Note: the PDK is modified. The flow below ran on ASAP7 with modified .lib files, in which the cells' delays, pin capacitances and power were randomly rescaled. The results are therefore not those of the original ASAP7. The other PDK files (.lef, .gds, wire RC) are unchanged.

**src/rtl/regfile_sweep_pkg.sv**
```systemverilog
// regfile_sweep_pkg: shared register-file constants and sweep FSM encoding
package regfile_sweep_pkg;
  localparam int REG_LENGTH = 32;
  localparam int REG_ADDR_LEN = 5;
  localparam int REG_NUM = 32;
  localparam logic ENABLE = 1'b1;
  localparam logic DISABLE = 1'b0;
  typedef enum logic {RF_CLEAR = 1'b0, RF_RUN = 1'b1} rf_state_e;
endpackage

```
**src/rtl/regfile_sweep_rf_read_port.sv**
```systemverilog
// rf_read_port: combinational read mux with enable/$0/ready gating and write bypass
module rf_read_port #(
  parameter int DATA_W = 32,
  parameter int ADDR_W = 5,
  parameter int NUM_REGS = 32
) (
  input  logic              rd_i,
  input  logic [ADDR_W-1:0] addr_i,
  input  logic              ready_i,
  input  logic              wr_i,
  input  logic [ADDR_W-1:0] wr_addr_i,
  input  logic [DATA_W-1:0] wr_data_i,
  input  logic [DATA_W-1:0] mem_i [NUM_REGS],
  output logic [DATA_W-1:0] data_o
);
  assign data_o = (!rd_i || addr_i == '0 || !ready_i) ? '0 :
                  (wr_i && wr_addr_i == addr_i) ? wr_data_i : mem_i[addr_i];
endmodule

```
**src/rtl/regfile_sweep.sv**
```systemverilog
// regfile_sweep: 32x32 register file, cleared by a one-register-per-cycle sweep after reset
module regfile_sweep
  import regfile_sweep_pkg::*;
#(
  parameter int DATA_W = REG_LENGTH,
  parameter int ADDR_W = REG_ADDR_LEN,
  parameter int NUM_REGS = REG_NUM
) (
  input  logic              clk,
  input  logic              rst,
  input  logic              regaRd,
  input  logic [ADDR_W-1:0] regaAddr,
  output logic [DATA_W-1:0] regaData,
  input  logic              regbRd,
  input  logic [ADDR_W-1:0] regbAddr,
  output logic [DATA_W-1:0] regbData,
  input  logic              regcWr,
  input  logic [ADDR_W-1:0] regcAddr,
  input  logic [DATA_W-1:0] regcData,
  output logic              ready,
  output logic              wr_err
);
  rf_state_e         state_q, state_d;
  logic [ADDR_W-1:0] clr_cnt_q, clr_cnt_d;
  logic              wr_err_q, wr_err_d;
  logic [DATA_W-1:0] mem_q [NUM_REGS];
  assign ready = state_q == RF_RUN;
  assign wr_err = wr_err_q;
  always_comb begin
    state_d = state_q;
    clr_cnt_d = clr_cnt_q;
    wr_err_d = wr_err_q;
    if (state_q == RF_CLEAR) begin
      clr_cnt_d = clr_cnt_q + 1'b1;
      state_d = (clr_cnt_q == ADDR_W'(NUM_REGS - 1)) ? RF_RUN : RF_CLEAR;
    end
    if (regcWr == ENABLE && !ready) wr_err_d = 1'b1;
  end
  always_ff @(posedge clk) begin
    if (!rst) begin
      state_q <= RF_CLEAR;
      clr_cnt_q <= '0;
      wr_err_q <= 1'b0;
    end else begin
      state_q <= state_d;
      clr_cnt_q <= clr_cnt_d;
      wr_err_q <= wr_err_d;
    end
  end
  // No reset on the array: contents are defined solely by the sweep.
  always_ff @(posedge clk) begin
    if (rst && state_q == RF_CLEAR) mem_q[clr_cnt_q] <= '0;
    else if (rst && ready && regcWr && regcAddr != '0) mem_q[regcAddr] <= regcData;
  end
  rf_read_port #(.DATA_W(DATA_W), .ADDR_W(ADDR_W), .NUM_REGS(NUM_REGS)) u_rd_a (
    .rd_i(regaRd), .addr_i(regaAddr), .ready_i(ready), .wr_i(regcWr),
    .wr_addr_i(regcAddr), .wr_data_i(regcData), .mem_i(mem_q), .data_o(regaData)
  );
  rf_read_port #(.DATA_W(DATA_W), .ADDR_W(ADDR_W), .NUM_REGS(NUM_REGS)) u_rd_b (
    .rd_i(regbRd), .addr_i(regbAddr), .ready_i(ready), .wr_i(regcWr),
    .wr_addr_i(regcAddr), .wr_data_i(regcData), .mem_i(mem_q), .data_o(regbData)
  );
endmodule

```
**config.mk**
```make
export PLATFORM = asap7
export DESIGN_NAME = regfile_sweep
export DESIGN_NICKNAME = d
export VERILOG_FILES = /design/src/rtl/regfile_sweep_pkg.sv /design/src/rtl/regfile_sweep_rf_read_port.sv /design/src/rtl/regfile_sweep.sv
export SDC_FILE = /design/constraint.sdc
export NUM_CORES = 2
export LEC_CHECK = 0
export BC_NLDM_LIB_FILES = /design/modified/asap7sc7p5t_AO_RVT_FF_nldm_211120.lib /design/modified/asap7sc7p5t_INVBUF_RVT_FF_nldm_220122.lib /design/modified/asap7sc7p5t_OA_RVT_FF_nldm_211120.lib /design/modified/asap7sc7p5t_SIMPLE_RVT_FF_nldm_211120.lib /design/modified/asap7sc7p5t_SEQ_RVT_FF_nldm_220123.lib
export BUFFER_PORTS_ARGS = -buffer_cell BUFx2_ASAP7_75t_R
export CORE_ASPECT_RATIO = 1.2
export CORE_MARGIN = 1
export CORE_UTILIZATION = 45
export CORNER = BC
export DETAILED_ROUTE_END_ITERATION = 6
export GPL_TIMING_DRIVEN = 0
export HOLD_SLACK_MARGIN = 3.0
export PLACE_DENSITY = 0.72
export SLEW_MARGIN = 20
export SYNTH_ARGS = -nofsm -noshare
export SYNTH_HDL_FRONTEND = slang
export SYNTH_SLANG_ARGS = --single-unit
```
**constraint.sdc**
```tcl
# times in ps, capacitances in fF
create_clock -name clk -period 260 [get_ports clk]
set_clock_uncertainty 20 [all_clocks]
set_input_delay 13 -clock clk [delete_from_list [all_inputs] [get_ports clk]]
set_output_delay 13 -clock clk [all_outputs]
set_load 10 [all_outputs]
```
**asap7_excerpts/config.mk**
```make
# Some lines of asap7/config.mk
# A value set with ?= is a default, which the design's own settings replace.
export DONT_USE_CELLS          = *x1p*_ASAP7* *xp*_ASAP7*
export DONT_USE_CELLS          += SDF* ICG*
export PLACE_DENSITY ?= 0.60
export MIN_ROUTING_LAYER       ?= M2
export MIN_CLK_ROUTING_LAYER   ?= M4
export MAX_ROUTING_LAYER       ?= M7
```
**asap7_excerpts/tech.lef**
```lef
# Some lines of asap7/lef/asap7_tech_1x_201209.lef
LAYER M1
  TYPE ROUTING ;
  DIRECTION VERTICAL ;
  PITCH 0.036 ;
  WIDTH 0.018 ;
END M1
LAYER M2
  TYPE ROUTING ;
  DIRECTION HORIZONTAL ;
  WIDTH 0.018 ;
  PITCH 0.045 0.036 ;
END M2
LAYER M3
  TYPE ROUTING ;
  DIRECTION VERTICAL ;
  PITCH 0.036 ;
  WIDTH 0.018 ;
END M3
LAYER M4
  TYPE ROUTING ;
  DIRECTION HORIZONTAL ;
  PITCH 0.048 ;
  WIDTH 0.024 ;
END M4
LAYER M5
  TYPE ROUTING ;
  DIRECTION VERTICAL ;
  PITCH 0.048 ;
  WIDTH 0.024 ;
END M5
LAYER M6
  TYPE ROUTING ;
  DIRECTION HORIZONTAL ;
  PITCH 0.064 ;
  WIDTH 0.032 ;
END M6
LAYER M7
  TYPE ROUTING ;
  DIRECTION VERTICAL ;
  PITCH 0.064 ;
  WIDTH 0.032 ;
  TYPE ROUTING ;
  DIRECTION VERTICAL ;
END M7
# Some lines of asap7/lef/asap7sc7p5t_28_R_1x_220121a.lef
SITE asap7sc7p5t
  CLASS CORE ;
  SIZE 0.054 BY 0.270 ;
END asap7sc7p5t
```
**asap7_excerpts/setRC.tcl**
```tcl
# Some lines of asap7/setRC.tcl
# Resistance in kohm and capacitance in fF, per um of wire. Final timing uses extracted values instead.
set_layer_rc -layer M2 -resistance 4.62311E-02 -capacitance 1.84542E-01
set_layer_rc -layer M3 -resistance 3.63251E-02 -capacitance 1.53955E-01
set_layer_rc -layer M4 -resistance 2.03083E-02 -capacitance 1.89434E-01
set_layer_rc -layer M5 -resistance 1.93005E-02 -capacitance 1.71593E-01
set_layer_rc -layer M6 -resistance 1.18619E-02 -capacitance 1.76146E-01
set_layer_rc -layer M7 -resistance 1.25311E-02 -capacitance 1.47030E-01
set_wire_rc -signal -resistance 3.23151E-02 -capacitance 1.73323E-01
set_wire_rc -clock -resistance 5.13971E-02 -capacitance 1.44549E-01
```
**asap7_excerpts/modified/cells.lib**
```liberty
/* modified .lib (not the original values) */
/* An excerpt, not the whole library; the values are the modified ones that the flow read. It holds,
   for a selection of cell families, the type with the most instances after synthesis. Some cells of
   the worst setup path after synthesis are included. Delay tables are given for some arcs of that
   path, cut to the rows and columns near its slews and loads. Where several tables fit an arc's
   edges, the slowest sets its delay; tables that set no delay on this path are left out. Further
   tables are examples, with their first few index points only. All files have the units and
   conditions of the first. Everything else is left out. */
/* /design/modified/asap7sc7p5t_AO_RVT_FF_nldm_211120.lib (modified) */
library (asap7sc7p5t_AO_RVT_FF_nldm_211120) {
  delay_model : table_lookup;
  capacitive_load_unit (1,ff);
  leakage_power_unit : "1pW";
  time_unit : "1ps";
  voltage_unit : "1V";
  nom_voltage : 0.77;
  lu_table_template (delay_template_7x7_x1) {
    variable_1 : input_net_transition;
    variable_2 : total_output_net_capacitance;
  }
  power_lut_template (power_template_7x7_x1) {
    variable_1 : input_transition_time;
    variable_2 : total_output_net_capacitance;
  }
  cell (AO221x1_ASAP7_75t_R) {
    area : 0.1458;
    pin (Y) {
      direction : output;
      function : "(A1 * A2) + (B1 * B2) + (C)";
      max_capacitance : 46.08;
      timing () {
        related_pin : "C";
        timing_sense : positive_unate;
        timing_type : combinational;
        when : "(A1 * !A2 * !B1 * !B2)";
        cell_rise (delay_template_7x7_x1) {
          index_1 ("5, 10");
          index_2 ("5.76, 11.52");
          values ( \
            "17.0008, 26.3927", \
            "18.0219, 27.3942" \
          );
        }
      }
    }
    pin (A1) {
      direction : input;
      capacitance : 0.534886;
      rise_capacitance : 0.527218;
      fall_capacitance : 0.534886;
    }
    pin (A2) {
      direction : input;
      capacitance : 0.500016;
      rise_capacitance : 0.497115;
      fall_capacitance : 0.500016;
    }
    pin (B1) {
      direction : input;
      capacitance : 0.581844;
      rise_capacitance : 0.581829;
      fall_capacitance : 0.581844;
    }
    pin (B2) {
      direction : input;
      capacitance : 0.548338;
      rise_capacitance : 0.548338;
      fall_capacitance : 0.543161;
    }
    pin (C) {
      direction : input;
      capacitance : 0.5451;
      rise_capacitance : 0.537222;
      fall_capacitance : 0.5451;
    }
  }
  cell (AO32x1_ASAP7_75t_R) {
    area : 0.11664;
    leakage_power () {
      value : 136.973;
    }
    pin (Y) {
      direction : output;
      function : "(A1 * A2 * A3) + (B1 * B2)";
      max_capacitance : 46.08;
      internal_power () {
        related_pin : "B2";
        when : "(!A1 * !A2 * !A3 * B1)";
        rise_power (power_template_7x7_x1) {
          index_1 ("5, 10");
          index_2 ("0.72, 1.44");
          values ( \
            "0.067666, 0.0701277", \
            "0.0657405, 0.06803" \
          );
        }
      }
    }
    pin (A1) {
      direction : input;
      capacitance : 0.567052;
      rise_capacitance : 0.562054;
      fall_capacitance : 0.567052;
    }
    pin (A2) {
      direction : input;
      capacitance : 0.479132;
      rise_capacitance : 0.479132;
      fall_capacitance : 0.475716;
    }
    pin (A3) {
      direction : input;
      capacitance : 0.527797;
      rise_capacitance : 0.527797;
      fall_capacitance : 0.524109;
    }
    pin (B1) {
      direction : input;
      capacitance : 0.495627;
      rise_capacitance : 0.494862;
      fall_capacitance : 0.495627;
    }
    pin (B2) {
      direction : input;
      capacitance : 0.451951;
      rise_capacitance : 0.451951;
      fall_capacitance : 0.446714;
    }
  }
}
/* /design/modified/asap7sc7p5t_INVBUF_RVT_FF_nldm_220122.lib (modified) */
library (asap7sc7p5t_INVBUF_RVT_FF_nldm_211120) {
  lu_table_template (delay_template_7x7_x1) {
    variable_1 : input_net_transition;
    variable_2 : total_output_net_capacitance;
  }
  cell (BUFx2_ASAP7_75t_R) {
    area : 0.0729;
    leakage_power () {
      value : 99.1556;
    }
    pin (Y) {
      direction : output;
      function : "A";
      max_capacitance : 92.16;
    }
    pin (A) {
      direction : input;
      capacitance : 0.784777;
      rise_capacitance : 0.784777;
      fall_capacitance : 0.78432;
    }
  }
  cell (BUFx3_ASAP7_75t_R) {
    area : 0.08748;
    pin (Y) {
      direction : output;
      function : "A";
      max_capacitance : 92.16;
      timing () {
        related_pin : "A";
        timing_sense : positive_unate;
        timing_type : combinational;
        cell_rise (delay_template_7x7_x1) {
          index_1 ("5, 10, 20");
          index_2 ("2.88, 5.76, 11.52, 23.04");
          values ( \
            "11.4128, 13.9049, 18.4756, 27.3186", \
            "12.7087, 15.1914, 19.7555, 28.5997", \
            "15.0457, 17.5392, 22.0663, 30.9135" \
          );
        }
      }
    }
    pin (A) {
      direction : input;
      capacitance : 0.943178;
      rise_capacitance : 0.942978;
      fall_capacitance : 0.943178;
    }
  }
  cell (INVx1_ASAP7_75t_R) {
    area : 0.04374;
    leakage_power () {
      value : 36.204;
    }
    pin (Y) {
      direction : output;
      function : "!A";
      max_capacitance : 46.08;
    }
    pin (A) {
      direction : input;
      capacitance : 1.04609;
      rise_capacitance : 1.04603;
      fall_capacitance : 1.04609;
    }
  }
  cell (INVx2_ASAP7_75t_R) {
    area : 0.05832;
    pin (Y) {
      direction : output;
      function : "!A";
      max_capacitance : 92.16;
      timing () {
        related_pin : "A";
        timing_sense : negative_unate;
        timing_type : combinational;
        cell_rise (delay_template_7x7_x1) {
          index_1 ("10, 20, 40, 80");
          index_2 ("5.76, 11.52, 23.04");
          values ( \
            "9.00119, 14.5736, 25.6393", \
            "11.5624, 17.1323, 28.1381", \
            "15.4469, 22.1507, 33.3644", \
            "20.7562, 29.826, 43.394" \
          );
        }
      }
    }
    pin (A) {
      direction : input;
      capacitance : 2.02029;
      rise_capacitance : 2.01882;
      fall_capacitance : 2.02029;
    }
  }
}
/* /design/modified/asap7sc7p5t_OA_RVT_FF_nldm_211120.lib (modified) */
library (asap7sc7p5t_OA_RVT_FF_nldm_211120) {
  lu_table_template (delay_template_7x7_x1) {
    variable_1 : input_net_transition;
    variable_2 : total_output_net_capacitance;
  }
  cell (OA211x2_ASAP7_75t_R) {
    area : 0.11664;
    leakage_power () {
      value : 232.924;
    }
    pin (Y) {
      direction : output;
      function : "(A1 * B * C) + (A2 * B * C)";
      max_capacitance : 92.16;
    }
    pin (A1) {
      direction : input;
      capacitance : 0.584459;
      rise_capacitance : 0.57957;
      fall_capacitance : 0.584459;
    }
    pin (A2) {
      direction : input;
      capacitance : 0.616053;
      rise_capacitance : 0.615672;
      fall_capacitance : 0.616053;
    }
    pin (B) {
      direction : input;
      capacitance : 0.471978;
      rise_capacitance : 0.471978;
      fall_capacitance : 0.464714;
    }
    pin (C) {
      direction : input;
      capacitance : 0.483042;
      rise_capacitance : 0.483042;
      fall_capacitance : 0.474273;
    }
  }
  cell (OA21x2_ASAP7_75t_R) {
    area : 0.10206;
    pin (Y) {
      direction : output;
      function : "(A1 * B) + (A2 * B)";
      max_capacitance : 92.16;
      timing () {
        related_pin : "B";
        timing_sense : positive_unate;
        timing_type : combinational;
        when : "(A1 * !A2)";
        cell_rise (delay_template_7x7_x1) {
          index_1 ("10, 20, 40");
          index_2 ("1.44, 2.88, 5.76");
          values ( \
            "16.4532, 18.9005, 23.1043", \
            "18.1743, 20.6182, 24.8254", \
            "20.8445, 23.3521, 27.622" \
          );
        }
      }
    }
    pin (A1) {
      direction : input;
      capacitance : 0.667826;
      rise_capacitance : 0.65893;
      fall_capacitance : 0.667826;
    }
    pin (A2) {
      direction : input;
      capacitance : 0.700369;
      rise_capacitance : 0.700369;
      fall_capacitance : 0.700295;
    }
    pin (B) {
      direction : input;
      capacitance : 0.687227;
      rise_capacitance : 0.687227;
      fall_capacitance : 0.679592;
    }
  }
}
/* /design/modified/asap7sc7p5t_SIMPLE_RVT_FF_nldm_211120.lib (modified) */
library (asap7sc7p5t_SIMPLE_RVT_FF_nldm_250407) {
  lu_table_template (delay_template_7x7) {
    variable_1 : input_net_transition;
    variable_2 : total_output_net_capacitance;
  }
  power_lut_template (power_template_7x7) {
    variable_1 : input_transition_time;
    variable_2 : total_output_net_capacitance;
  }
  cell (AND2x2_ASAP7_75t_R) {
    area : 0.08748;
    cell_leakage_power : 133.429;
    leakage_power () {
      value : 133.429;
    }
    pin (Y) {
      direction : output;
      function : "(A * B)";
      max_capacitance : 92.16;
      internal_power () {
        related_pin : "B";
        rise_power (power_template_7x7) {
          index_1 ("5, 10, 20");
          index_2 ("1.44, 2.88, 5.76");
          values ( \
            "0.323385, 0.334184, 0.344579", \
            "0.318496, 0.327935, 0.339381", \
            "0.312342, 0.31818, 0.33044" \
          );
        }
      }
    }
    pin (A) {
      direction : input;
      capacitance : 0.831325;
      rise_capacitance : 0.831325;
      fall_capacitance : 0.814727;
    }
    pin (B) {
      direction : input;
      capacitance : 0.848206;
      rise_capacitance : 0.846924;
      fall_capacitance : 0.848206;
    }
  }
  cell (AND3x1_ASAP7_75t_R) {
    area : 0.08748;
    pin (Y) {
      direction : output;
      function : "(A * B * C)";
      max_capacitance : 46.08;
      timing () {
        related_pin : "C";
        timing_sense : positive_unate;
        timing_type : combinational;
        cell_rise (delay_template_7x7) {
          index_1 ("20, 40");
          index_2 ("0.72, 1.44, 2.88");
          values ( \
            "19.1926, 21.8277, 26.339", \
            "20.937, 23.6457, 28.2336" \
          );
        }
      }
    }
    pin (A) {
      direction : input;
      capacitance : 0.960383;
      rise_capacitance : 0.95906;
      fall_capacitance : 0.960383;
    }
    pin (B) {
      direction : input;
      capacitance : 0.900297;
      rise_capacitance : 0.900297;
      fall_capacitance : 0.883876;
    }
    pin (C) {
      direction : input;
      capacitance : 0.948763;
      rise_capacitance : 0.948763;
      fall_capacitance : 0.931213;
    }
  }
  cell (NAND2x1_ASAP7_75t_R) {
    area : 0.08748;
    cell_leakage_power : 138.013;
    leakage_power () {
      value : 138.013;
    }
    pin (Y) {
      direction : output;
      function : "(!A) + (!B)";
      max_capacitance : 46.08;
      timing () {
        related_pin : "A";
        timing_sense : negative_unate;
        timing_type : combinational;
        cell_rise (delay_template_7x7) {
          index_1 ("5, 10, 20");
          index_2 ("0.72, 1.44, 2.88");
          values ( \
            "4.57541, 5.75675, 8.05309", \
            "5.54245, 6.73084, 9.04281", \
            "7.25364, 8.66763, 11.0708" \
          );
        }
      }
    }
    pin (A) {
      direction : input;
      capacitance : 1.34872;
      rise_capacitance : 1.34872;
      fall_capacitance : 1.30664;
    }
    pin (B) {
      direction : input;
      capacitance : 1.35069;
      rise_capacitance : 1.34868;
      fall_capacitance : 1.35069;
    }
  }
  cell (NOR2x1_ASAP7_75t_R) {
    area : 0.08748;
    cell_leakage_power : 64.6808;
    leakage_power () {
      value : 64.6808;
    }
    pin (Y) {
      direction : output;
      function : "(!A * !B)";
      max_capacitance : 46.08;
      timing () {
        related_pin : "A";
        timing_sense : negative_unate;
        timing_type : combinational;
        cell_rise (delay_template_7x7) {
          index_1 ("5, 10");
          index_2 ("0.72, 1.44");
          values ( \
            "6.31528, 8.07355", \
            "7.44964, 9.26403" \
          );
        }
      }
    }
    pin (A) {
      direction : input;
      capacitance : 1.1657;
      rise_capacitance : 1.12644;
      fall_capacitance : 1.1657;
    }
    pin (B) {
      direction : input;
      capacitance : 1.18148;
      rise_capacitance : 1.18148;
      fall_capacitance : 1.17939;
    }
  }
  cell (OR3x1_ASAP7_75t_R) {
    area : 0.08748;
    cell_leakage_power : 153.622;
    leakage_power () {
      value : 153.622;
    }
    pin (Y) {
      direction : output;
      function : "(A) + (B) + (C)";
      max_capacitance : 46.08;
      timing () {
        related_pin : "A";
        timing_sense : positive_unate;
        timing_type : combinational;
        cell_rise (delay_template_7x7) {
          index_1 ("5, 10");
          index_2 ("0.72, 1.44");
          values ( \
            "8.98698, 10.8595", \
            "10.253, 12.1279" \
          );
        }
      }
    }
    pin (A) {
      direction : input;
      capacitance : 0.810582;
      rise_capacitance : 0.810582;
      fall_capacitance : 0.809059;
    }
    pin (B) {
      direction : input;
      capacitance : 0.760352;
      rise_capacitance : 0.74581;
      fall_capacitance : 0.760352;
    }
    pin (C) {
      direction : input;
      capacitance : 0.801372;
      rise_capacitance : 0.785122;
      fall_capacitance : 0.801372;
    }
  }
  cell (XOR2x2_ASAP7_75t_R) {
    area : 0.16038;
    cell_leakage_power : 323.326;
    leakage_power () {
      value : 323.326;
    }
    pin (Y) {
      direction : output;
      function : "(A * !B) + (!A * B)";
      max_capacitance : 92.16;
      timing () {
        related_pin : "A";
        timing_sense : non_unate;
        timing_type : combinational;
        cell_rise (delay_template_7x7) {
          index_1 ("5, 10");
          index_2 ("1.44, 2.88, 5.76");
          values ( \
            "20.4197, 22.705, 26.5953", \
            "21.7168, 24.0057, 27.8952" \
          );
        }
      }
    }
    pin (A) {
      direction : input;
      capacitance : 1.25474;
      rise_capacitance : 1.15759;
      fall_capacitance : 1.25474;
    }
    pin (B) {
      direction : input;
      capacitance : 1.36299;
      rise_capacitance : 1.36299;
      fall_capacitance : 1.35475;
    }
  }
}
/* /design/modified/asap7sc7p5t_SEQ_RVT_FF_nldm_220123.lib (modified) */
library (asap7sc7p5t_SEQ_RVT_FF_nldm_220123) {
  lu_table_template (delay_template_7x7) {
    variable_1 : input_net_transition;
    variable_2 : total_output_net_capacitance;
  }
  power_lut_template (passive_power_template_7x1) {
    variable_1 : input_transition_time;
  }
  cell (DFFHQNx1_ASAP7_75t_R) {
    area : 0.2916;
    leakage_power () {
      value : 149.191;
    }
    pin (QN) {
      direction : output;
      function : "IQN";
      max_capacitance : 46.08;
      timing () {
        related_pin : "CLK";
        timing_sense : non_unate;
        timing_type : rising_edge;
        cell_fall (delay_template_7x7) {
          index_1 ("5, 10");
          index_2 ("0.72, 1.44");
          values ( \
            "25.7768, 28.6312", \
            "26.9968, 29.8537" \
          );
        }
      }
    }
    pin (CLK) {
      direction : input;
      capacitance : 0.579431;
      rise_capacitance : 0.574368;
      fall_capacitance : 0.579431;
      internal_power () {
        when : "(!D * !QN)";
        fall_power (passive_power_template_7x1) {
          index_1 ("5, 10");
          values ( \
            "0.510957, 0.506832" \
          );
        }
      }
    }
    pin (D) {
      direction : input;
      capacitance : 0.689698;
      rise_capacitance : 0.689698;
      fall_capacitance : 0.687374;
    }
    ff (IQN,IQNN) {
      clocked_on : "CLK";
      next_state : "!D";
    }
  }
}
```
The following results are with the modified .lib, not the original.
# Yosys cells after proc, flatten, opt, wreduce, memory -nomap -nowiden
# Cells that the tools add are included.
dict set report totals {
  regBits 1031
  output_inout_bits 66
}
dict set report classes {
  addsub 1
  n_lt_le_gt_ge 6
  n_eq_ne 3
  muxes 19
  bitwise_logic 7
  reduce_logical 20
}
# operator n
set op_table {}
lappend op_table {{2-to-1 mux 1024 bit} 2}
lappend op_table {{bitwise AND 1024 bit} 1}
lappend op_table {{bitwise mux 1024 bit} 1}
lappend op_table {{inverter 1024 bit} 1}
lappend op_table {{binary-select mux 32 bit (select 5 bit)} 2}
lappend op_table {{demux 32 bit (select 5 bit)} 2}
lappend op_table {{2-to-1 mux 32 bit} 10}
lappend op_table {{greater-or-equal comparator 6 bit (second input constant)} 4}
lappend op_table {{inverter 5 -> 6 bit} 4}
lappend op_table {{less-than comparator 6 x 1 -> 1 bit (second input constant)} 2}
lappend op_table {{equality test 5 bit} 2}
lappend op_table {{zero test 5 bit} 2}
lappend op_table {{logical AND 1 bit} 9}
lappend op_table {{adder 5 x 1 -> 5 bit (second input constant)} 1}
lappend op_table {{equality test 5 bit (second input constant)} 1}
lappend op_table {{nonzero test 5 bit} 1}
lappend op_table {{logical OR 1 bit} 4}
lappend op_table {{zero test 1 bit} 3}
lappend op_table {{2-to-1 mux 1 bit} 2}
lappend op_table {{nonzero test 2 bit} 1}
lappend op_table {{inverter 1 bit} 1}

# Logic depth before layout (Yosys ltp)
dict set report logic_depth {
  depth_word 8
  depth_mapped 10
}

# By module
# From an unflattened synthesis, not the netlist that was laid out.
dict set report hier_totals {
  hier_cells 7488
  hier_area_um2 911.352
}
# mod n_inst cells_per_inst area_each_um2 seq_area_each_um2
set by_module_without_submodules {}
lappend by_module_without_submodules {regfile_sweep 1 3570 547.114 300.640}
lappend by_module_without_submodules {rf_read_port 2 1959 182.119 0.000}

# Least setup slack after synthesis
# OpenSTA, ideal clock, no wires.
dict set report synth_timing {
  path_type {reg-to-output}
  start {reg state_q (netlist: ready)}
  end {out regaData[11]}
  t_arrival_ps 187.4
  path_slack_ps 39.6
  stages_incl_launch_ff 8
  n_path_buf 2
  path_cell_list {DFFHQNx1 > BUFx2 > INVx2 > AND3x2 > AND3x1 > BUFx3 > OA21x2 > AO221x1}
}
dict set report synth_between {
  elab_chain_len 3
}
# item line_no
set synth_lines {}
lappend synth_lines {{from (decl)} regfile_sweep.sv:23} ;# rf_state_e state_q, state_d;
lappend synth_lines {{from (signal assigned)} regfile_sweep.sv:45} ;# state_q <= state_d;
lappend synth_lines {{zero test 1 bit} regfile_sweep_rf_read_port.sv:16} ;# assign data_o = (!rd_i || addr_i == '0 || !ready_i) ? '0 :
lappend synth_lines {{logical OR 1 bit} regfile_sweep_rf_read_port.sv:16}
lappend synth_lines {{2-to-1 mux 32 bit} regfile_sweep_rf_read_port.sv:16}
lappend synth_lines {{to (decl)} regfile_sweep.sv:13} ;# output logic [DATA_W-1:0] regaData,
# Every way passes these cells.

# Worst setup path in the final report
dict set report layout_timing {
  start {in regaAddr[2]}
  end {out regaData[13]}
}
dict set report layout_between {
  elab_chain_len 6
  word_cells_on_any_way 11
  cone_classes {eq/ne: 1; mux: 5; bitwise: 1; reduce/logical: 4}
}
# item line_no
set layout_lines {}
lappend layout_lines {{from (decl)} regfile_sweep.sv:12} ;# input logic [ADDR_W-1:0] regaAddr,
lappend layout_lines {{inverter 5 -> 6 bit (implied by the code)} regfile_sweep_rf_read_port.sv:17} ;# (wr_i && wr_addr_i == addr_i) ? wr_data_i : mem_i[addr_i];
lappend layout_lines {{binary-select mux 32 bit (select 5 bit)} regfile_sweep_rf_read_port.sv:17}
lappend layout_lines {{2-to-1 mux 32 bit (implied by the code) (2 in a row)} regfile_sweep_rf_read_port.sv:17}
lappend layout_lines {{2-to-1 mux 32 bit} regfile_sweep_rf_read_port.sv:17}
lappend layout_lines {{2-to-1 mux 32 bit (*)} regfile_sweep_rf_read_port.sv:16}
# Mark *: on every way between the ends. The rest lies on a longest branch, timed or not. The select of a mux whose other input is x is not followed.

# Use of the excerpt's cells after synthesis
# cell n total_area_um2
set synth_cell_usage {}
lappend synth_cell_usage {DFFHQNx1 1031 300.640}
lappend synth_cell_usage {INVx1 1018 44.527}
lappend synth_cell_usage {AO32x1 1002 116.873}
lappend synth_cell_usage {AND2x2 763 66.747}
lappend synth_cell_usage {BUFx2 737 53.727}
lappend synth_cell_usage {NAND2x1 295 25.807}
lappend synth_cell_usage {OA211x2 274 31.959}
lappend synth_cell_usage {OR3x1 223 19.508}
lappend synth_cell_usage {OA21x2 116 11.839}
lappend synth_cell_usage {NOR2x1 65 5.686}
lappend synth_cell_usage {AND3x1 45 3.937}
lappend synth_cell_usage {BUFx3 40 3.499}
lappend synth_cell_usage {AO221x1 26 3.791}
lappend synth_cell_usage {XOR2x2 5 0.802}
lappend synth_cell_usage {INVx2 3 0.175}
lappend synth_cell_usage {{types not in the excerpt (27)} 1384 143.730}
lappend synth_cell_usage {total 7027 833.247}

# Slew, load and delay along the worst setup path after synthesis
# OpenSTA, ideal clock, no wires.
dict set report synth_launch {
  path_type {reg-to-output}
  launch_clock_arrival_ps 0.0
}
# cell arc edge_in_out input_slew_ps load_fF cell_delay_ps
set synth_path_arcs {}
lappend synth_path_arcs {DFFHQNx1 CLK->QN rise->fall 0.0 0.78 24.8}
lappend synth_path_arcs {BUFx2 A->Y fall->fall 10.6 9.47 22.1}
lappend synth_path_arcs {INVx2 A->Y fall->rise 22.5 15.04 21.1}
lappend synth_path_arcs {AND3x2 A->Y rise->rise 34.6 6.53 36.5}
lappend synth_path_arcs {AND3x1 C->Y rise->rise 26.0 2.32 25.1}
lappend synth_path_arcs {BUFx3 A->Y rise->rise 18.7 6.68 18.0}
lappend synth_path_arcs {OA21x2 B->Y rise->rise 14.3 0.54 15.7}
lappend synth_path_arcs {AO221x1 C->Y rise->rise 5.9 10.00 24.1}
dict set report synth_capture {
  t_arrival_ps 187.4
  required_ps 227.0
  path_slack_ps 39.6
}

The following results are with the modified .lib, not the original.
==> metrics <==
wire per inst=between 5 and 6 um; synthesis-stage register bit count=roughly 1000; largest net degree at the start of global routing=33; Clock Sinks=slightly above 1000; Worst EP required=227 ps; failing checks=setup timing; DR vias=approximately 86000; setup_tns=-2372 ps; drt drc=0; DR WL M4=a little over 10000 um; CTS tree=done; initial drt markers=around 3800; DRT antenna net count=0; Setup CP Type=primary input to primary output; crit-path max FO=10; DIE WIDTH=41.28 um; type of origin of the critical path=primary input; DR WL M3=about 18000 um; final hold viol count=0; power per cell area=12790 mW/mm^2; Yosys top cell area share=0.3608; Max VDD drop=a little under 9 mV; Initial Util=0.4524; top_reg_cell synth=DFFHQNx1; port bufs=approximately 110; Synth area leaders=DFFHQNx1, AO32x1, AO21x1; DR vias/cell=roughly 11; relative slew slack=0.6733; LEAKAGE=between 800 and 900 nW; Worst setup EP type=primary output; area delta synth->final=9.340%; CTS clock-pin slew for the worst setup and hold paths=between 20 and 25 ps; M2 wire length=~9400 um; Layout Nets=7568; RSZ-0062 raised after global routing=yes; count of cell types in the netlist=between 40 and 50; global-route wire length before repair=approximately 55000 um; clk buf depth=3; full die area=slightly above 0.002 sq mm; Die Ht=between 40 and 50 um; Syn Std Cell Area=roughly 830 sq um; Setup Viol. Count Final=between 70 and 80; FP Rows=between 150 and 200; most common cell after layout, fill and taps aside=BUFx2; post-placement cell count=around 7600; critical path arrival=277 ps; sequential element share of the synthesized area=0.3608; Yosys warnings=1; HPWL Detailed=31640 um; Worst-Margin Slew=104.5 ps; worst min path class=primary input to flip-flop; vias in the first global route=about 67000; final worst path period share=1.194; Max Freq=3.221 GHz; status=complete, but fails checks; register area=about 300 sq um; CTS root buf=BUFx16f; cells after synthesis=roughly 7000; GR Overflow Total=0; minimum clock period=between 300 and 400 ps; Max Cap Viol=0; Avg Inst Size Synth=around 0.12 sq um; fin area=approximately 910 sq um; filler cell count=about 9400; most frequent cells in the layout=BUFx2, DFFHQNx1, INVx1; Setup WS post-layout=-50.48 ps; RePlAce Congestion=between 0.8 and 0.9; DRT Wirelength=approximately 44000 um; Inserted Clock Buffers=42; multi-input logic area=about 430 sq um; H-Tree Depth=2; num ports=118; Clock Latency Late Sink=between 70 and 80 ps; final std cells w/o fill=7986; largest area contributor in the netlist=DFFHQNx1; Core Footprint=0.001842 sq mm; Max Slew Vio Count=0; placed cell area=854.1 sq um; Global Route Usage Sum=0.2449; async set or reset register ratio after synthesis=0; Synthesized Nets=just over 7000; share of layout cells above drive strength 1=0.3456; TritonRoute pass-1 iters=5; ANT cells=0
metal layers:
layer | share of wire | track usage
M2 | 0.21 | 0.4238
M3 | 0.40 | 0.4322
M4 | 0.23 | 0.1772
M5 | 0.14 | 0.1930
M6 | 0.014 | 0.004115
M7 | 0.0011 | 0.0002434
what timing repair did:
item                                   CTS  global route
resized for setup                      292            45
setup endpoints to repair               69           173
cloned                                   9             1
setup buffers                           17            13
endpoints found under the hold margin  999             0
pin swaps                               23            25
hold buffers                           297             0
final cells by class:
cell class	instances	area share
Buffer	802	0.06904
Clock buffer	58	0.02250
Clock inverter	20	0.002160
Inverter	1021	0.04913
Multi-Input combinational cell	4171	0.4701
Sequential cell	1031	0.3300
Tap cell	436	0.01395
Timing Repair Buffer	447	0.04316
registers in the layout, indices dropped and copies added, names as in the netlist:
name and flops:
wr_err 1, mem_q 1024, ready 1, clr_cnt_q 5
per-stage QoR:
step	setup WS, ps	hold slack [ps]	total power [W]	utilization
4_1_cts	-49.11	3.141	0.01136	0.4935
2_1_floorplan	39.61	-5.370	0.006856	-
3_3_place_gp	-70.96	10.46	0.007559	0.4637
5_1_grt	-49.08	10.80	0.01165	0.4947
3_5_place_dp	-72.16	10.84	0.007590	0.4637
6_report	-50.48	12.11	0.01165	0.4947
report_power, final:
part / switching, W / internal (W)
sequential: 0.000419 / 0.00461
combinational: 0.00188 / 0.000806
clock: 0.00253 / 0.00141
total: 0.00483 / 0.00682
worst max-delay path, cell delays in order:
cell and delay, ps:
BUFx2 17, BUFx3 24, NOR2x2 19, BUFx3 19, BUFx2 30, OA211x2 39, OR5x1 39, AO221x1 16
OA21x2 20, BUFx6f 16
cells by family after synthesis:
family	after synthesis	synth area share
simple gates	1520	0.1612
compound gates	2643	0.3493
buf+inv	1825	0.1271
flops	1031	0.3608
xor+xnor	8	0.001557
synth_stat cells (12+ instances only):
cell type and n:
BUFx3 40, OA211x2 274, NAND2x1 295, AO21x1 808, AND4x1 16, OR3x1 223, DFFHQNx1 1031, AO22x1 251
AND3x1 45, INVx1 1018, NOR2x1 65, AOI21x1 76, OR3x2 30, AOI22x1 35, OR2x2 55, OR4x1 12
BUFx2 737, AO32x1 1002, AO221x1 26, AND2x2 763, BUFx6f 13, OA21x2 116
path summary, 6_finish.rpt:
check             slack (ps)                    end                   from  depth (start not counted)
setup / recovery         -50           regaData[13]            regaAddr[2]                         10
hold / removal            12   mem_q[544]$_DFFE_PP_            regcAddr[1]                          8
setup reg to reg          -2   mem_q[414]$_DFFE_PP_       ready$_SDFF_PN0_                          8
hold reg to reg           14  mem_q[1018]$_DFFE_PP_  mem_q[1018]$_DFFE_PP_                          1
Note: power is estimated with default switching activity, not from simulation.
